<file path="src/rtl/ram_port_arbiter.sv">
// ram_port_arbiter: round-robin owner of the single cache-to-RAM port shared by I-cache and D-cache refills/writebacks
module ram_port_arbiter #(
    parameter int ADDR_W  = 32,
    parameter int LINE_W  = 128,
    parameter int TIMEOUT = 64
) (
    input  logic              clk,
    input  logic              rst,
    input  logic              i_req,
    input  logic [ADDR_W-1:0] i_addr,
    output logic              i_done,
    input  logic              d_req,
    input  logic              d_we,
    input  logic              d_lock,
    input  logic [ADDR_W-1:0] d_addr,
    input  logic [LINE_W-1:0] d_wdata,
    output logic              d_done,
    output logic [LINE_W-1:0] rdata,
    output logic              bus_err,
    output logic              grant_d,
    output logic              enable_cache_to_ram,
    output logic              write_cache_to_ram,
    output logic [ADDR_W-1:0] addr_cache_to_ram,
    output logic [LINE_W-1:0] wdata_cache_to_ram,
    input  logic              response_ram_to_cache,
    input  logic [LINE_W-1:0] rdata_ram_to_cache
);
    typedef enum logic [1:0] {IDLE, BUSY, DONE} state_t;

    localparam int CW = TIMEOUT > 1 ? $clog2(TIMEOUT) : 1;
    localparam logic [CW-1:0] CNT_LAST = CW'(TIMEOUT > 0 ? TIMEOUT - 1 : 0);

    state_t            state_q, state_d;
    logic              grant_d_q, grant_d_d;
    logic              rr_last_q, rr_last_d;
    logic              lock_q, lock_d;
    logic [CW-1:0]     cnt_q, cnt_d;
    logic              en_q, en_d;
    logic              we_q, we_d;
    logic [ADDR_W-1:0] addr_q, addr_d;
    logic [LINE_W-1:0] wdata_q, wdata_d;
    logic [LINE_W-1:0] rdata_q, rdata_d;
    logic              i_done_q, i_done_d;
    logic              d_done_q, d_done_d;
    logic              err_q, err_d;
    logic              pick_d, pick_i, expire;

    // Arbitration: a held lock or a lone/fair D request picks D, else I; expiry of the response window
    always_comb begin
        pick_d = d_req && (lock_q || !i_req || !rr_last_q);
        pick_i = i_req && !pick_d;
        expire = (TIMEOUT != 0) && (cnt_q == CNT_LAST);
    end

    // Next state: grant opens a transaction, acknowledge or expiry closes it, DONE is a single cycle
    always_comb begin
        state_d = state_q;
        case (state_q)
            IDLE:    state_d = (pick_d || pick_i) ? BUSY : IDLE;
            BUSY:    state_d = (response_ram_to_cache || expire) ? DONE : BUSY;
            default: state_d = IDLE;
        endcase
    end

    // Outputs and datapath: latch the owner's request at grant, complete on acknowledge or timeout
    always_comb begin
        grant_d_d = grant_d_q;
        rr_last_d = rr_last_q;
        lock_d    = lock_q;
        cnt_d     = cnt_q;
        en_d      = en_q;
        we_d      = we_q;
        addr_d    = addr_q;
        wdata_d   = wdata_q;
        rdata_d   = rdata_q;
        i_done_d  = 1'b0;
        d_done_d  = 1'b0;
        err_d     = 1'b0;
        case (state_q)
            IDLE: begin
                if (lock_q && !d_req) lock_d = 1'b0;
                if (pick_d || pick_i) begin
                    en_d      = 1'b1;
                    grant_d_d = pick_d;
                    rr_last_d = pick_d;
                    we_d      = pick_d && d_we;
                    addr_d    = pick_d ? d_addr : i_addr;
                    wdata_d   = pick_d ? d_wdata : '0;
                    cnt_d     = '0;
                    if (pick_d) lock_d = d_lock;
                end
            end
            BUSY: begin
                if (response_ram_to_cache) begin
                    en_d     = 1'b0;
                    i_done_d = !grant_d_q;
                    d_done_d = grant_d_q;
                    if (!we_q) rdata_d = rdata_ram_to_cache;
                end else if (expire) begin
                    en_d     = 1'b0;
                    i_done_d = !grant_d_q;
                    d_done_d = grant_d_q;
                    err_d    = 1'b1;
                    lock_d   = 1'b0;
                end else begin
                    cnt_d = cnt_q + 1'b1;
                end
            end
            default: ;
        endcase
    end

    // State register; reset drops the port request at once and issues no completion
    always_ff @(posedge clk or negedge rst) begin
        if (!rst) state_q <= IDLE;
        else state_q <= state_d;
    end

    // Datapath and output registers; rr_last resets to D so the I-cache wins the first tie
    always_ff @(posedge clk or negedge rst) begin
        if (!rst) begin
            grant_d_q <= 1'b0;
            rr_last_q <= 1'b1;
            lock_q    <= 1'b0;
            cnt_q     <= '0;
            en_q      <= 1'b0;
            we_q      <= 1'b0;
            addr_q    <= '0;
            wdata_q   <= '0;
            rdata_q   <= '0;
            i_done_q  <= 1'b0;
            d_done_q  <= 1'b0;
            err_q     <= 1'b0;
        end else begin
            grant_d_q <= grant_d_d;
            rr_last_q <= rr_last_d;
            lock_q    <= lock_d;
            cnt_q     <= cnt_d;
            en_q      <= en_d;
            we_q      <= we_d;
            addr_q    <= addr_d;
            wdata_q   <= wdata_d;
            rdata_q   <= rdata_d;
            i_done_q  <= i_done_d;
            d_done_q  <= d_done_d;
            err_q     <= err_d;
        end
    end

    assign i_done              = i_done_q;
    assign d_done              = d_done_q;
    assign rdata               = rdata_q;
    assign bus_err             = err_q;
    assign grant_d             = grant_d_q;
    assign enable_cache_to_ram = en_q;
    assign write_cache_to_ram  = we_q;
    assign addr_cache_to_ram   = addr_q;
    assign wdata_cache_to_ram  = wdata_q;
endmodule
</file>
<file path="config.mk">
export PLATFORM = ihp-sg13g2
export DESIGN_NAME = ram_port_arbiter
export DESIGN_NICKNAME = d
export VERILOG_FILES = /design/src/rtl/ram_port_arbiter.sv
export SDC_FILE = /design/constraint.sdc
export NUM_CORES = 1
export LEC_CHECK = 0
export BUFFER_PORTS_ARGS = -buffer_cell sg13g2_buf_2
export CORE_ASPECT_RATIO = 1.5
export CORE_UTILIZATION = 52
export DETAILED_ROUTE_END_ITERATION = 10
export PLACE_DENSITY = 0.88
export SETUP_SLACK_MARGIN = 0.15
export SYNTH_ARGS = -nofsm -noshare
export SYNTH_HDL_FRONTEND = slang
export SYNTH_SLANG_ARGS = --single-unit
</file>
<file path="constraint.sdc">
create_clock -name clk -period 2.88 [get_ports clk]
set_input_delay 0.576 -clock clk [delete_from_list [all_inputs] [get_ports clk]]
set_output_delay 0.576 -clock clk [all_outputs]
set_load 0.05 [all_outputs]
</file>
==> reports/qor.yml <==
gr-total-overflow: 0
cpPeakStageDelay_ps: 330
cts.reportedPaths.clkPinSlew_ps: 30
drive_gt1_share_pct: 40.2
die_w_um: 207
status: "finished, final reports clean"
wirelength_um: 60500
htree_levels: 3
die_area_um2: 60600
hold_buffers: 0
cp.required_ps: 3060
fin_crit_ps: 1770
grt_pass1_wl_um: 85600
drtPass1Iterations: 4
ys_top_cells_by_area: "dfrbpq_1 (65%), mux2_1 (10%), a21o_1 (7.2%), and2_1 (5.2%), buf_16 (2.8%)"
track_usage_pct: 12.6
synth_top_area_cell: "dfrbpq_1"
synth_compound_area_share_pct: 10.8
root_buffer: "buf_8"
drv_fanout: 0
critPathArrivalTime_ps: 1950
yosys.area_share.simple_pct: 7.34
synth_commonest_cells: "dfrbpq_1 (304), and2_1 (133), a21o_1 (131)"
portBuffers: 620
slew_headroom_pct: 81.9
cts.sinks: 304
fin_nets: 2021
synth_top_area_share_pct: 64.6
rows: 67
drc: 0
hold_viol: 0
postCtsSetupBuffers: 0
cp_num_buf_inv: 5
rr_worst_depth: 7
num_tap_cells: 0
initial_utilization_pct: 53.1
syn_area_per_cell_um2: 24.4
ys_seq_elements: 304
skew_ps: 8.92
worst-path-max-fanout: 7
grt_antenna_before_repair: 0
timing.fmax_mhz: 565
area_delta_synth_final_pct: 31.8
synthCells: 944
r2r-end: "wdata_cache_to_ram[60]$_DFFE_PN0P_"
core-area_um2: 43400
cts_buffer_depth: 3
cellPowerDensity_nw_per_um2: 640
ant_nets: 0
period_share_pct: 61.5
yosysUniqueCellTypes: 26
crit_top_cell: "buf_1"
whs_path_depth: 2
syn_area_um2: 23100
hold_class: "reg2reg"
finalMaxSlewViolations: 0
p_leak_uw: 1.11
fin_hold_ws_ps: 287
rsz0062_at_grt: "false"
fin_tns_setup_ps: 0
synth_ff_type: "dfrbpq_1"
vdd_drop_max_mv: 9.08
hold_path.startpoint: "enable_cache_to_ram$_DFFE_PN0P_"
grt_pass1_vias: 10600
reg2reg_from: "rr_last_q$_DFFE_PN1P_"
viasPerCell: 5.99
setup_viol_count_final: 0
syn_nets: 1271
routabilityCongestion: 0.689
cts_tree: "built"
vias: 10100
worst_hold_path.endpoint: "enable_cache_to_ram$_DFFE_PN0P_"
tightest_slew_ps: 455
r2r_slack_ps: 1220
critPathSlowestCell: "nor2_1"
yosysSeqAreaShare_pct: 64.6
insertion_delay_ps: 310
drt_iter0_drc: 670
worst-path-stages: 8
start_kind: "primary input"
diodes: 0
startpoint: "d_req"
hpwlAfterDp_um: 48200
cap_violations: 0
numCtsBuffers: 47
end_kind: "flip-flop"
crit_family: "buffers and inverters"
synth-xor-area-share_pct: 0
die_h_um: 293
io_pins: 621
ctsResizeCount: 0
synth_comb_area_leader: "compound AO/OA/AOI/OAI gates"
post-synth-top-count-cell: "dfrbpq_1"
synthMuxAreaShare_pct: 10.2
wl_per_cell_um: 35.7
worstSetupPathType: "in2reg"
crit_chain: "buf_2 > inv_1 > a21o_1 > nor2_1 > buf_1 > buf_1 > buf_1 > a21o_1"
grt_max_degree: 9
yosysWarnings: 1
layout by cell type (no fill, tap or decap), types with 2 or more instances in the layout:
cell type,synthesis,routed
buf_16,14,40
buf_8,20,11
inv_1,40,40
and2_1,133,133
dfrbpq_1,304,304
nor3_1,3,3
nand3_1,6,6
mux2_1,129,129
buf_1,6,137
nor2_2,2,2
nor2b_1,2,2
buf_2,13,623
nand2_1,35,35
nor2_1,6,6
a21oi_1,37,37
o21ai_1,14,14
a21o_1,131,131
a22oi_1,33,33
flip-flops by register name, summed over array words and instances, names as in the netlist, 2 cells and up:
name and flops:
state_q 2, rdata 128, cnt_q 6, addr_cache_to_ram 32
wdata_cache_to_ram 128
worst reg2reg max path: stages, from the launching register on:
cell,delay [ps]
dfrbpq_1,220
nor2_2,60
a21o_1,160
nor2_1,330
buf_1,270
buf_1,180
buf_1,170
a21o_1,150
how the worst max path moves through the flow:
stage	endpoint	slack, ps
3_3_place_gp	wdata_cache_to_ram[122]$_DFFE_PN0P_	900
5_1_grt	wdata_cache_to_ram[77]$_DFFE_PN0P_	1050
4_1_cts	wdata_cache_to_ram[55]$_DFFE_PN0P_	1160
3_5_place_dp	wdata_cache_to_ram[2]$_DFFE_PN0P_	870
2_1_floorplan	rdata[100]$_DFFE_PN0P_	1470
6_report	wdata_cache_to_ram[60]$_DFFE_PN0P_	1110
stage by stage:
stage	instances	instance area (um2)	power, uW	util, %	setup slack, ps
finish	1694	30400	19500	70.0	1110
global route	1694	30400	20100	70.0	1050
detailed placement	1645	28400	16000	65.3	869
global placement	1644	28400	15800	65.3	903
floorplan	944	23100	14000	-	1470
CTS	1694	30400	19400	70.0	1160
per-layer routing:
metal	wire (um)	part of all wire (%)	global-route usage [%]
Metal2	29200	48	29.5
Metal3	29200	48	21.2
Metal4	2030	3.4	0.426
Metal5	51	0.084	0.0410
logic make-up after synthesis:
logic type,after synthesis
DFF,304
AOI/OAI and AO/OA,216
and+or+nand+nor,192
muxes,129
buffers and inverters,103
report_power, final:
group          switching [uW]  internal [uW]  total [uW]
registers                 690           8260        8950
logic                    4690           2400        7100
clock network            1170           2240        3410
total                    6550          12900       19500
final cells by class:
type                    instances  area, um2
flip-flops and latches        304      14900
fillers                      1701      13000
repair buffers                763       6710
multi-input cells             537       6530
clock buffers                  49       2030
inverters                      41        225
(Power assumes the default switching activity.)
